==> src/rtl/prewish_pkg.sv <==
// prewish_pkg: shared FSM encoding and button width for the debounce poller.
package prewish_pkg;
  localparam int PREWISH_DW = 8;
  typedef enum logic [1:0] {IDLE = 2'b00, STROBE = 2'b01, WAIT = 2'b11} state_e;
endpackage

==> src/rtl/prewish_tick_div.sv <==
// prewish_tick_div: 50% duty slow clock of period 2*DIV with a one-cycle pulse on each rising toggle.
module prewish_tick_div #(
  parameter int unsigned DIV = 6000
) (
  input  logic clk_i,
  input  logic rst_ni,
  output logic clk_o,
  output logic rise_o
);
  logic [15:0] cnt_q, cnt_d;
  logic clk_q, clk_d, wrap;
  always_comb begin
    wrap = cnt_q == 16'(DIV - 1);
    cnt_d = wrap ? '0 : cnt_q + 16'd1;
    clk_d = clk_q ^ wrap;
  end
  assign rise_o = wrap & ~clk_q;
  assign clk_o = clk_q;
  always_ff @(posedge clk_i or negedge rst_ni) begin
    if (!rst_ni) begin
      cnt_q <= '0;
      clk_q <= 1'b0;
    end else begin
      cnt_q <= cnt_d;
      clk_q <= clk_d;
    end
  end
endmodule

==> src/rtl/prewish_debounce_poller.sv <==
// prewish_debounce_poller: polls the debounce block via strobe handshake and publishes buttons with rise/fall pulses.
// Optional reply timeout enabled by defining PREWISH_POLLER_TIMEOUT_EN.
module prewish_debounce_poller
  import prewish_pkg::*;
#(
  parameter int unsigned TICK_DIV   = 6000,
  parameter int unsigned POLL_TICKS = 8,
  parameter int unsigned TIMEOUT    = 15,
  parameter int unsigned DW         = PREWISH_DW
) (
  input  logic          CLK_I,
  input  logic          RST_I,
  output logic          o_dbclock,
  output logic          STB_O,
  input  logic          DB_STB_I,
  input  logic [DW-1:0] DB_DAT_I,
  input  logic          i_enable,
  input  logic          i_poll_now,
  output logic [DW-1:0] o_buttons,
  output logic [DW-1:0] o_rose,
  output logic [DW-1:0] o_fell,
  output logic          o_changed,
  output logic          o_timeout,
  output logic          o_busy
);
  state_e state_q, state_d;
  logic [7:0] poll_q, poll_d;
  logic pend_q, pend_d, chg_q, chg_d;
  logic [DW-1:0] btn_q, btn_d, rose_q, rose_d, fell_q, fell_d;
  logic tick_rise, auto_trig, trig, capture, tmo_done;
  prewish_tick_div #(.DIV(TICK_DIV)) u_tick (
    .clk_i (CLK_I),
    .rst_ni(RST_I),
    .clk_o (o_dbclock),
    .rise_o(tick_rise)
  );
  always_comb begin
    auto_trig = tick_rise & i_enable & (poll_q == 8'(POLL_TICKS - 1));
    poll_d = (tick_rise & i_enable) ? (auto_trig ? '0 : poll_q + 8'd1) : poll_q;
    trig = auto_trig | i_poll_now;
    capture = (state_q == WAIT) & DB_STB_I;
    pend_d = (state_q != IDLE) & (pend_q | trig);
    state_d = state_q;
    case (state_q)
      IDLE:    if (trig | pend_q) state_d = STROBE;
      STROBE:  state_d = WAIT;
      WAIT:    if (capture | tmo_done) state_d = IDLE;
      default: state_d = IDLE;
    endcase
    btn_d = capture ? DB_DAT_I : btn_q;
    rose_d = capture ? DB_DAT_I & ~btn_q : '0;
    fell_d = capture ? ~DB_DAT_I & btn_q : '0;
    chg_d = capture & (DB_DAT_I != btn_q);
  end
  always_ff @(posedge CLK_I or negedge RST_I) begin
    if (!RST_I) begin
      state_q <= IDLE;
      poll_q <= '0;
      pend_q <= 1'b0;
      btn_q <= '0;
      rose_q <= '0;
      fell_q <= '0;
      chg_q <= 1'b0;
    end else begin
      state_q <= state_d;
      poll_q <= poll_d;
      pend_q <= pend_d;
      btn_q <= btn_d;
      rose_q <= rose_d;
      fell_q <= fell_d;
      chg_q <= chg_d;
    end
  end
`ifdef PREWISH_POLLER_TIMEOUT_EN
  logic [7:0] tmo_q, tmo_d;
  logic tout_q;
  // Counter is loaded while strobing so WAIT lasts exactly TIMEOUT cycles.
  assign tmo_done = (state_q == WAIT) & ~DB_STB_I & (tmo_q == 8'd1);
  assign tmo_d = (state_q == STROBE) ? 8'(TIMEOUT) : (state_q == WAIT) ? tmo_q - 8'd1 : tmo_q;
  always_ff @(posedge CLK_I or negedge RST_I) begin
    if (!RST_I) begin
      tmo_q <= '0;
      tout_q <= 1'b0;
    end else begin
      tmo_q <= tmo_d;
      tout_q <= tmo_done;
    end
  end
  assign o_timeout = tout_q;
`else
  assign tmo_done = 1'b0;
  assign o_timeout = 1'b0 & |TIMEOUT;
`endif
  assign STB_O = state_q == STROBE;
  assign o_busy = state_q != IDLE;
  assign o_buttons = btn_q;
  assign o_rose = rose_q;
  assign o_fell = fell_q;
  assign o_changed = chg_q;
endmodule

==> config.mk <==
export PLATFORM = asap7
export DESIGN_NAME = prewish_debounce_poller
export DESIGN_NICKNAME = d
export VERILOG_FILES = /design/src/rtl/prewish_pkg.sv /design/src/rtl/prewish_tick_div.sv /design/src/rtl/prewish_debounce_poller.sv
export SDC_FILE = /design/constraint.sdc
export NUM_CORES = 1
export LEC_CHECK = 0
export BUFFER_PORTS_ARGS = -buffer_cell BUFx2_ASAP7_75t_R
export CORE_MARGIN = 1
export CORE_UTILIZATION = 30
export CORNER = TC
export CTS_CLUSTER_DIAMETER = 30
export CTS_CLUSTER_SIZE = 16
export DETAILED_ROUTE_END_ITERATION = 12
export GPL_TIMING_DRIVEN = 0
export PLACE_DENSITY = 0.45
export RECOVER_POWER = 100
export SKIP_LAST_GASP = 1
export SYNTH_ARGS = -nofsm -noshare
export SYNTH_HDL_FRONTEND = slang
export SYNTH_HIERARCHICAL = 1
export SYNTH_MINIMUM_KEEP_SIZE = 0
export SYNTH_SLANG_ARGS = --single-unit
==> constraint.sdc <==
# times in ps, capacitances in fF
create_clock -name CLK_I -period 470 [get_ports CLK_I]
set_clock_uncertainty 10 [all_clocks]
set_input_delay 23.5 -clock CLK_I [delete_from_list [all_inputs] [get_ports CLK_I]]
set_output_delay 23.5 -clock CLK_I [all_outputs]
set_load 1 [all_outputs]
Yosys cells after proc, flatten, opt, wreduce, memory -nomap -nowiden
Cells that the tools add are included.
{"block": "op_classes", "add_sub_neg": 2, "eq_ne": 7, "n_mux": 7, "bitwise_logic": 14, "n_reduce_logical": 3}
{"cell": "$mux 8", "count": 3}
{"cell": "$add 16x1->16 const B", "count": 1}
{"cell": "$and 8x8->8", "count": 2}
{"cell": "$eq 16x13->1 const B", "count": 1}
{"cell": "$mux 16", "count": 1}
{"cell": "$not 8->8", "count": 2}
{"cell": "$add 8x1->8 const B", "count": 1}
{"cell": "$eq 8x3->1 const B", "count": 1}
{"cell": "$ne 8x8->1", "count": 1}
{"cell": "$and 1x1->1", "count": 6}
{"cell": "$pmux 2 s3", "count": 1}
{"cell": "$mux 2", "count": 2}
{"cell": "$ne 2x2->1 const B", "count": 2}
{"cell": "$eq 2x1->1 const B", "count": 1}
{"cell": "$eq 2x2->1 const B", "count": 1}
{"cell": "$logic_not 2->1", "count": 1}
{"cell": "$or 1x1->1", "count": 2}
{"cell": "$reduce_and 2->1", "count": 1}
{"cell": "$reduce_bool 2->1", "count": 1}
{"cell": "$not 1->1", "count": 1}
{"cell": "$xor 1x1->1", "count": 1}
{"block": "totals", "regBits": 53, "output_inout_bits": 29}

Longest topological paths before layout
Gate-level depths: netlist of the first run.
{"block": "depth", "ltp_word": 8, "mapped_depth": 8, "mapped_depth_nobuf": 7}

Cells and area by module
Netlist of the first run, hierarchy kept.
{"mod": "prewish_debounce_poller", "instances": 1, "cells_per_inst": 157, "area_per_inst_um2": 24.232, "seq_area_each_um2": 13.647}
{"mod": "prewish_tick_div", "instances": 1, "cells_per_inst": 67, "area_per_inst_um2": 12.422, "seq_area_each_um2": 6.444}

Worst setup path after synthesis of the first run
Ideal clock, no wire load.
{"block": "synth_path", "path_kind": "reg2reg", "from": "register u_tick.cnt_q[0]", "to": "register poll_q[5]", "setup_time_ps": 18.9, "t_arrival_ps": 321.7, "setup_slack_ps": 119.4, "stages_incl_launch_ff": 9, "n_path_buf": 1, "cell_sequence": "DFFASRHQNx1 -> OR4x1 -> BUFx6f -> OR4x1 -> INVx1 -> AND4x1 -> NAND2x1 -> OR5x1 -> XOR2x2"}
{"block": "synth_via", "elab_chain_len": 5}
{"element": "start: declaration", "line_no": "prewish_tick_div.sv:10", "text": "logic [15:0] cnt_q, cnt_d;"}
{"element": "start signal: assignment", "line_no": "prewish_tick_div.sv:24", "text": "cnt_q <= cnt_d;"}
{"element": "$eq 16x13->1 *", "line_no": "prewish_tick_div.sv:13", "text": "wrap = cnt_q == 16'(DIV - 1);"}
{"element": "$and 1x1->1 *", "line_no": "prewish_tick_div.sv:17", "text": "assign rise_o = wrap & ~clk_q;"}
{"element": "via tick_rise", "line_no": "prewish_debounce_poller.sv:30", "text": "logic tick_rise, auto_trig, trig, capture, tmo_done;"}
{"element": "$and 1x1->1 *", "line_no": "prewish_debounce_poller.sv:38, prewish_debounce_poller.sv:39"}
{"element": "$and 1x1->1", "line_no": "prewish_debounce_poller.sv:38", "text": "auto_trig = tick_rise & i_enable & (poll_q == 8'(POLL_TICKS - 1));"}
{"element": "$mux 8", "line_no": "prewish_debounce_poller.sv:39", "text": "poll_d = (tick_rise & i_enable) ? (auto_trig ? '0 : poll_q + 8'd1) : poll_q;"}
{"element": "end signal: assignment", "line_no": "prewish_debounce_poller.sv:66", "text": "poll_q <= poll_d;"}
{"element": "end: declaration", "line_no": "prewish_debounce_poller.sv:27", "text": "logic [7:0] poll_q, poll_d;"}
The timed path passes the listed nets; every way through them passes the cells marked *.
A chain may end at the register's enable or synchronous reset.

Worst setup path after layout of the first run
Ends and elaborated chain as after synthesis.

==> flow_metrics.py, run 1 <==
metrics = {
    "final_layout": {
        "n_antenna_cell": 0,
        "drive_gt1_share_pct": 35.36,
        "nNetsFinal": 357,
        "stdcell_count": 425,
        "syn2layout_area_growth_pct": 25.66,
    },
    "setup_path": {
        "worstPathRequired_ps": 505,
        "crit_type": "register to register",
        "rr_startpoint": "u_tick/cnt_q[0]",
        "rr_endpoint": "poll_q[5]",
        "reg2regPathDepth": 8,
        "worstSetupStartpointType": "register",
        "cp-end-kind": "register",
        "critical_path_arrival_ps": 413,
        "path_max_fanout": 8,
        "reg2reg_slack_ps": 91,
    },
    "placement": {
        "place_inst": 395,
        "dp_slack_ps": 103.0,
        "io_buffers": 40,
        "dpl.hpwl_um": 461.3,
        "gp_congestion": 0.5151,
    },
    "timing": {
        "fin_ws_ps": 91.42,
        "period_share_pct": 80.55,
        "slew_violations": 0,
        "slew_headroom_pct": 25.02,
        "fmax_ghz": 2.641,
        "setup_viol": 0,
        "hold_viol": 12,
        "period_minus_slack_ps": 378.6,
        "fin_setup_tns_ps": 0,
        "tightest_slew_ps": 239.9,
        "rsz0062_at_grt": "no",
        "whs_ps": -2.704,
    },
    "cts": {
        "cts_made_buffers": 5,
        "clk_pin_slew_ps": 30,
        "ctsHtreeMaxLevel": 2,
        "root_buffer": "BUFx4",
        "insertion_delay_ps": 61,
        "clock_sinks": 53,
        "cts_tree": "done",
        "clockBufferDepth": 2,
        "ctsResizeCount": 0,
    },
    "route": {
        "m3_length_um": 317,
        "drt_iter0_drc": 90,
        "vias": 2414,
        "m2_length_um": 284,
        "drc": 0,
        "firstDrtPassIters": 2,
        "wirelength_um": 671,
        "wl_per_cell_um": 1.579,
        "vias_per_cell": 5.680,
        "ant_nets": 0,
        "dr_wl_m4_um": 46,
    },
    "job": {
        "max_cap_viol_count": 0,
    },
    "synth": {
        "yosysUniqueCellTypes": 33,
        "netlist_instances": 224,
        "yosysWarnings": 33,
        "synthArstFlopShare_pct": 100.0,
        "postSynthAreaPerCell_um2": 0.1636,
        "ys_ff_latch": 53,
        "netlist_area_um2": 36.65,
        "yosysSeqAreaShare_pct": 54.81,
        "synth_ff_type": "DFFASRHQNx1",
    },
    "power": {
        "vdd_drop_max_v": 0.003619,
        "power_density_mw_per_mm2": 7304,
        "cellLeakagePower_nw": 31.81,
    },
    "floorplanning": {
        "dieHeight_um": 13.05,
        "dieArea_um2": 170.4,
        "core_um2": 119.0,
        "rows": 40,
        "die_w_um": 13.05,
        "ios": 42,
        "start_util_pct": 30.81,
    },
    "global_route": {
        "grt_pass1_wl_mm": 1.064,
        "grt_overflow": 0,
        "grt_max_degree": 54,
        "grt_usage_pct": 4.977,
        "grt_pass1_vias": 2298,
    },
    "run_status": {
        "violations": "hold timing",
        "outcome": "finished with violations",
    },
    "min_path": {
        "hp-class": "input pin to asynchronous set/reset pin",
    },
}
-- synth_stat cells (all sizes together) (3+ instances only) --
cell type,number,share of area (%)
AND2,7,1.7
AND3,16,4.1
AND4,4,1.1
AND5,3,1.4
BUF,6,1.8
DFFASRHQN,53,55
INV,39,4.8
NAND2,5,1.2
NOR2,11,2.6
OA21,12,3.3
OAI21,4,1.3
OR2,5,1.5
OR3,6,1.4
OR4,17,4.8
OR5,4,1.3
XNOR2,13,5.7
XOR2,9,3.9
-- per-layer routing --
| layer | vias to the layer above | track usage (%) | share of wire (%) |
|---|---|---|---|
| M6 | 0 | 0 | 0 |
| M1 | 919 | - | - |
| M5 | 0 | 1.426 | 3.4 |
| M2 | 1352 | 11.44 | 42 |
| M7 | - | 0 | 0 |
| M4 | 33 | 1.786 | 6.9 |
| M3 | 110 | 9.773 | 47 |
-- logic make-up after synthesis --
kind of cell,Yosys count,synth area share [%]
AOI/OAI and AO/OA,21,6.523
xor gates and xnor gates,22,9.666
buffers and inverters,45,6.603
DFF,53,54.81
other,3,0.3580
and+or+nand+nor,80,22.04
-- stage by stage --
stage	instance area [um^2]	utilization [%]	hold slack [ps]	total power, mW
floorplan	38.88	-	-7.663	0.2257
global placement	44.13	37.10	39.83	0.2632
detailed placement	44.13	37.10	39.97	0.2633
CTS	46.71	39.26	1.060	0.3457
global route	46.06	38.71	2.008	0.3519
finish	46.06	38.71	-2.704	0.3364
-- area by class of cell --
| type | count | area, um^2 |
|---|---|---|
| fill | 629 | 72.91 |
| tap | 80 | 2.333 |
| clock buffer | 7 | 0.8602 |
| timing repair buffer | 62 | 4.520 |
| multi-input combinational | 123 | 13.63 |
| inverter | 39 | 1.706 |
| clock inverter | 1 | 0.1166 |
| sequential | 53 | 20.09 |
| tie | 54 | 2.362 |
| buffer | 6 | 0.4374 |
-- worst max-delay path, stage by stage (launching register included) --
cell         delay (ps)
DFFASRHQNx1          80
OR4x1                43
BUFx2                31
OR4x1                41
INVx1                10
AND4x1               39
NAND2x1              22
OR5x1                52
XOR2x2               35
-- how the worst max path moves through the flow --
stage | start | endpoint | slack [ps] | cells after the start
global placement | u_tick/cnt_q[0] | poll_q[5] | 101 | 8
finish | u_tick/cnt_q[0] | poll_q[5] | 91 | 8
floorplan | u_tick/cnt_q[0] | poll_q[5] | 119 | 8
detailed placement | u_tick/cnt_q[0] | poll_q[5] | 103 | 8
global route | u_tick/cnt_q[0] | poll_q[5] | 80 | 8
CTS | u_tick/cnt_q[0] | poll_q[5] | 97 | 8
-- power breakdown --
group	switching, mW	total [mW]	internal [mW]
Sequential	0.0150	0.143	0.128
Clock	0.0449	0.0801	0.0352
Combinational	0.0560	0.114	0.0575
-- state kept, by name (all words and copies together), names as in the netlist --
name	count
o_buttons	8
state_q	2
o_rose	8
poll_q	8
o_fell	8
o_changed	1
u_tick/cnt_q	16
u_tick/clk_o	1
pend_q	1
-- layout by cell type (no fill, tap or decap), drive strengths merged --
cell,instances
AND2,7
AOI211,1
AND5,3
OR4,17
BUF,75
TIELO,1
NOR3,2
TIEHI,53
AND3,16
OR3,6
AOI21,1
OR5,4
OAI22,1
DFFASRHQN,53
OAI21,4
XNOR2,13
XOR2,9
AO22,2
OA21,12
AND4,4
NAND2,5
INV,40
OR2,5
NOR2,11
-- repair_timing --
item,4_1_cts,5_1_grt
setup endpoints to repair,0,0
hold buffers,22,0
hold endpoints to repair,19,0
setup buffers,0,0
Note: power is estimated with default switching activity, not from simulation.
==> inputs of run 2 (changes only) <==
Clock period 470 ps to 355 ps, I/O delays scaled along.
==> flow_metrics.py, run 2 (synthesis gave the netlist of run 1 again) <==
metrics = {
    "cts": {
        "clock_sinks": 53,
        "insertion_delay_ps": 61,
        "root_buffer": "BUFx4",
        "cts_made_buffers": 5,
        "cts_tree": "done",
        "clockBufferDepth": 2,
        "clk_pin_slew_ps": 30,
        "ctsHtreeMaxLevel": 2,
    },
    "final_layout": {
        "layout.cells.most_common": "BUFx2",
        "n_antenna_cell": 0,
        "nNetsFinal": 370,
        "syn2layout_area_growth_pct": 28.72,
        "top_register": "u_tick/cnt_q",
        "largest_reg_flops": 16,
        "drive_gt1_share_pct": 38.27,
        "stdcell_count": 438,
        "final_cell_mix": "78 x BUFx2, 53 x DFFASRHQNx1, 53 x TIEHIx1, 39 x INVx1",
    },
    "setup_path": {
        "reg2reg_slack_ps": 10,
        "crit_top_cell": "OR4x1",
        "cp-end-kind": "register",
        "worstSetupStartpointType": "register",
        "cpMaxStageDelayCell": "DFFASRHQNx1",
        "crit_type": "register to register",
        "path_max_fanout": 6,
        "critical_path_arrival_ps": 380,
        "worstPathRequired_ps": 390,
        "cp_cell_sequence": "OR4x1 -> BUFx6f -> OR4x1 -> INVx1 -> AND4x2 -> NAND2x2 -> OR5x1 -> XOR2x2",
        "max_stage_delay_ps": 67,
    },
    "timing": {
        "slew_headroom_pct": 25.09,
        "setup_viol": 0,
        "slew_violations": 0,
        "tightest_slew_ps": 239.7,
        "fin_ws_ps": 9.783,
        "hold_viol": 0,
        "period_share_pct": 97.24,
        "rsz0062_at_grt": "no",
        "period_minus_slack_ps": 345.2,
        "fmax_ghz": 2.897,
    },
    "global_route": {
        "grt_usage_pct": 5.061,
        "grt_pass1_vias": 2386,
        "grt_pass1_wl_mm": 1.088,
        "grt_overflow": 0,
        "grt_max_degree": 54,
    },
    "floorplanning": {
        "core_um2": 119.0,
        "start_util_pct": 30.81,
        "dieArea_um2": 170.4,
        "ios": 42,
        "dieHeight_um": 13.05,
        "rows": 40,
        "die_w_um": 13.05,
    },
    "job": {
        "max_cap_viol_count": 0,
    },
    "route": {
        "wl_per_cell_um": 1.539,
        "drt_iter0_drc": 100,
        "firstDrtPassIters": 2,
        "wirelength_um": 674,
        "vias_per_cell": 5.635,
        "ant_nets": 0,
        "drc": 0,
        "vias": 2468,
    },
    "placement": {
        "place_inst": 395,
        "dp_slack_ps": -12.04,
        "io_buffers": 40,
        "dpl.hpwl_um": 461.3,
        "gp_congestion": 0.5151,
    },
    "power": {
        "power_mw": 0.4478,
        "cellLeakagePower_nw": 33.87,
        "vdd_drop_max_v": 0.004787,
        "power_density_mw_per_mm2": 9490,
    },
    "run_status": {
        "outcome": "completed",
    },
    "min_path": {
        "hp-class": "input pin to register",
    },
}
[run 2: worst paths after layout]
check,startpoint,endpoint,depth (start not counted)
worst min register to register,u_tick/clk_o,u_tick/clk_o,1
worst max register to register,u_tick/cnt_q[3],poll_q[5],8
worst min-delay path,DB_DAT_I[6],o_fell[6],5
min in group asynchronous,RST_I,poll_q[7],2
worst max-delay path,u_tick/cnt_q[3],poll_q[5],8
max in group asynchronous,RST_I,o_buttons[4],2
[run 2: what timing repair did]
action	CTS	global route
hold buffers	30	0
gates resized for setup	0	2
pin swaps	3	2
endpoints found under the setup margin	3	1
endpoints found under the hold margin	41	0
setup buffers	5	0
[run 2: per-layer routing]
layer | GRT usage, % | vias to the layer above | routed length (um)
M1 | - | 945 | -
M6 | 0 | 0 | 0
M4 | 1.786 | 31 | 48
M5 | 1.475 | 0 | 23
M2 | 11.51 | 1382 | 281
M3 | 10.05 | 110 | 321
M7 | 0 | - | 0
[run 2: critical path: cells and delay by family, from the launching register on]
family / cells / cell delay [ps]
xor gates and xnor gates: 1 / 35
DFF: 1 / 67
buffers and inverters: 2 / 29
and+or+nand+nor: 5 / 188
[run 2: where the power goes]
part	switching, mW	internal (mW)
sequential	0.0200	0.169
combinational	0.0746	0.0780
clock	0.0594	0.0466
[run 2: stage by stage]
stage          hold WS [ps]  TNS, ps  util [%]  cell area (um^2)
2_1_floorplan        -13.41        0         -             38.88
3_3_place_gp          34.08   -22.19     37.10             44.13
3_5_place_dp          34.22   -15.71     37.10             44.13
4_1_cts              0.1165        0     40.12             47.73
5_1_grt              0.7317        0     39.66             47.18
6_report              1.884        0     39.66             47.18
[run 2: area by class of cell]
| class | instances | area (um^2) |
|---|---|---|
| Fill cell | 625 | 71.79 |
| Timing Repair Buffer | 75 | 5.497 |
| Clock inverter | 1 | 0.1166 |
| Sequential cell | 53 | 20.09 |
| Inverter | 39 | 1.706 |
| Tap cell | 80 | 2.333 |
| Buffer | 6 | 0.5103 |
| Tie cell | 54 | 2.362 |
| Clock buffer | 7 | 0.8602 |
| Multi-Input combinational cell | 123 | 13.71 |
==> inputs of run 3 (changes only) <==
Settings changed: CORE_ASPECT_RATIO from default to 1.4, CTS_BUF_LIST from default to BUFx8_ASAP7_75t_R.
==> flow_metrics.py, run 3 (synthesis gave the netlist of run 1 again) <==
metrics = {
    "run_status": {
        "outcome": "completed",
    },
    "route": {
        "wl_per_cell_um": 1.556,
        "drc": 0,
        "top_layer": "M5",
        "ant_nets": 0,
        "vias_per_cell": 5.412,
        "firstDrtPassIters": 2,
        "drt_iter0_drc": 35,
        "m3_length_um": 342,
        "m2_length_um": 277,
        "dr_wl_m4_um": 40,
        "wirelength_um": 683,
        "vias": 2376,
    },
    "global_route": {
        "grt_overflow": 0,
        "grt_usage_pct": 5.096,
        "grt_pass1_vias": 2296,
        "grt_max_degree": 54,
        "grt_pass1_wl_mm": 1.098,
    },
    "setup_path": {
        "critical_path_arrival_ps": 372,
        "cp-end-kind": "register",
        "worstPathRequired_ps": 380,
        "crit_type": "register to register",
        "path_max_fanout": 5,
        "worstSetupStartpointType": "register",
    },
    "timing": {
        "slew_headroom_pct": 23.26,
        "hold_viol": 0,
        "setup_viol": 0,
        "period_minus_slack_ps": 347.3,
        "fin_setup_tns_ps": 0,
        "whs_ps": 0.02581,
        "fmax_ghz": 2.880,
        "tightest_slew_ps": 245.6,
        "period_share_pct": 97.83,
        "slew_violations": 0,
        "rsz0062_at_grt": "yes",
    },
    "power": {
        "p_clk_share_pct": 24.2,
        "vdd_drop_max_v": 0.002321,
        "switching_power_mw": 0.1515,
        "p_int_mw": 0.2952,
        "pwr-share-comb_pct": 33.3,
        "power_density_mw_per_mm2": 9584,
        "cellLeakagePower_nw": 32.57,
        "power_mw": 0.4467,
        "seqPwrFrac_pct": 42.5,
        "switching_share_pct": 33.91,
    },
    "placement": {
        "place_inst": 411,
        "dpl.hpwl_um": 474.3,
        "io_buffers": 40,
        "gp_congestion": 0.5059,
    },
    "final_layout": {
        "syn2layout_area_growth_pct": 27.17,
        "fin_util_pct": 38.72,
        "fillCellCount": 635,
        "drive_gt1_share_pct": 34.99,
        "nNetsFinal": 356,
        "regArea_um2": 20.09,
        "largest_reg_flops": 16,
        "stdcell_count": 439,
        "final_cell_mix": "62 x BUFx2, 53 x DFFASRHQNx1, 53 x TIEHIx1, 39 x INVx1",
        "multi_input_area_um2": 13.63,
        "layout.cells.most_common": "BUFx2",
        "n_antenna_cell": 0,
        "top_register": "u_tick/cnt_q",
    },
    "floorplanning": {
        "core_um2": 120.4,
        "die_w_um": 11.34,
        "rows": 48,
        "dieHeight_um": 15.08,
        "ios": 42,
        "dieArea_um2": 171.0,
        "start_util_pct": 30.45,
    },
    "cts": {
        "clock_sinks": 53,
        "insertion_delay_ps": 50,
        "ctsResizeCount": 0,
        "clockBufferDepth": 2,
        "ctsHtreeMaxLevel": 2,
        "cts_tree": "done",
        "root_buffer": "BUFx8",
        "clk_pin_slew_ps": 19,
        "cts_made_buffers": 5,
    },
    "min_path": {
        "hp-class": "input pin to register",
    },
    "job": {
        "max_cap_viol_count": 0,
    },
}
-- run 3: path summary, 6_finish.rpt --
path	start	to	slack (ps)	cells past startpoint
min	DB_DAT_I[7]	o_fell[7]	0.03	4
max reg2reg	u_tick/cnt_q[2]	poll_q[5]	8	8
min in group asynchronous	RST_I	o_fell[3]	1	1
max in group asynchronous	RST_I	poll_q[7]	284	1
min reg2reg	u_tick/clk_o	u_tick/clk_o	54	1
max	u_tick/cnt_q[2]	poll_q[5]	8	8
-- run 3: timing repair --
action                                  4_1_cts  5_1_grt
pin swaps                                     3        5
setup buffers                                 4        1
gates cloned                                  0        0
endpoints found under the setup margin        3        3
endpoints found under the hold margin        16        0
hold buffers                                 16        0
-- run 3: final cells by class --
class | count | share of cell area, %
Inverter | 39 | 3.660
Tap cell | 96 | 6.006
Clock inverter | 2 | 0.2815
Buffer | 6 | 1.095
Multi-Input combinational cell | 123 | 29.25
Timing Repair Buffer | 61 | 9.665
Sequential cell | 53 | 43.10
Tie cell | 54 | 5.067
Clock buffer | 5 | 1.877
-- run 3: power by group through the flow --
stage                     combinational [mW]  clock, mW  sequential [mW]
after CTS                              0.158      0.111            0.191
after global routing                   0.158      0.115            0.192
after floorplan                        0.107          0            0.192
final                                  0.149      0.108            0.190
after detailed placement               0.154          0            0.195
after global placement                 0.154          0            0.194
-- run 3: per-stage QoR --
stage	instance area (um^2)	worst slack (ps)
CTS	47.12	2.852
finish	46.61	7.717
global placement	44.60	-12.25
detailed placement	44.60	-12.30
global route	46.61	-1.260
floorplan	38.88	4.433
-- run 3: worst max-delay path: stages, from the launching register on --
cell,delay [ps]
DFFASRHQNx1,67
OR4x1,44
BUFx6f,20
OR4x1,36
INVx1,10
AND4x1,39
NAND2x1,20
OR5x1,51
XOR2x2,34
-- run 3: per-layer routing --
metal  GRT usage, %  vias up
M1                -      916
M2            11.25     1339
M3            10.00       91
M4            2.006       30
M5            1.753        0
M6                0        0
M7                0        -
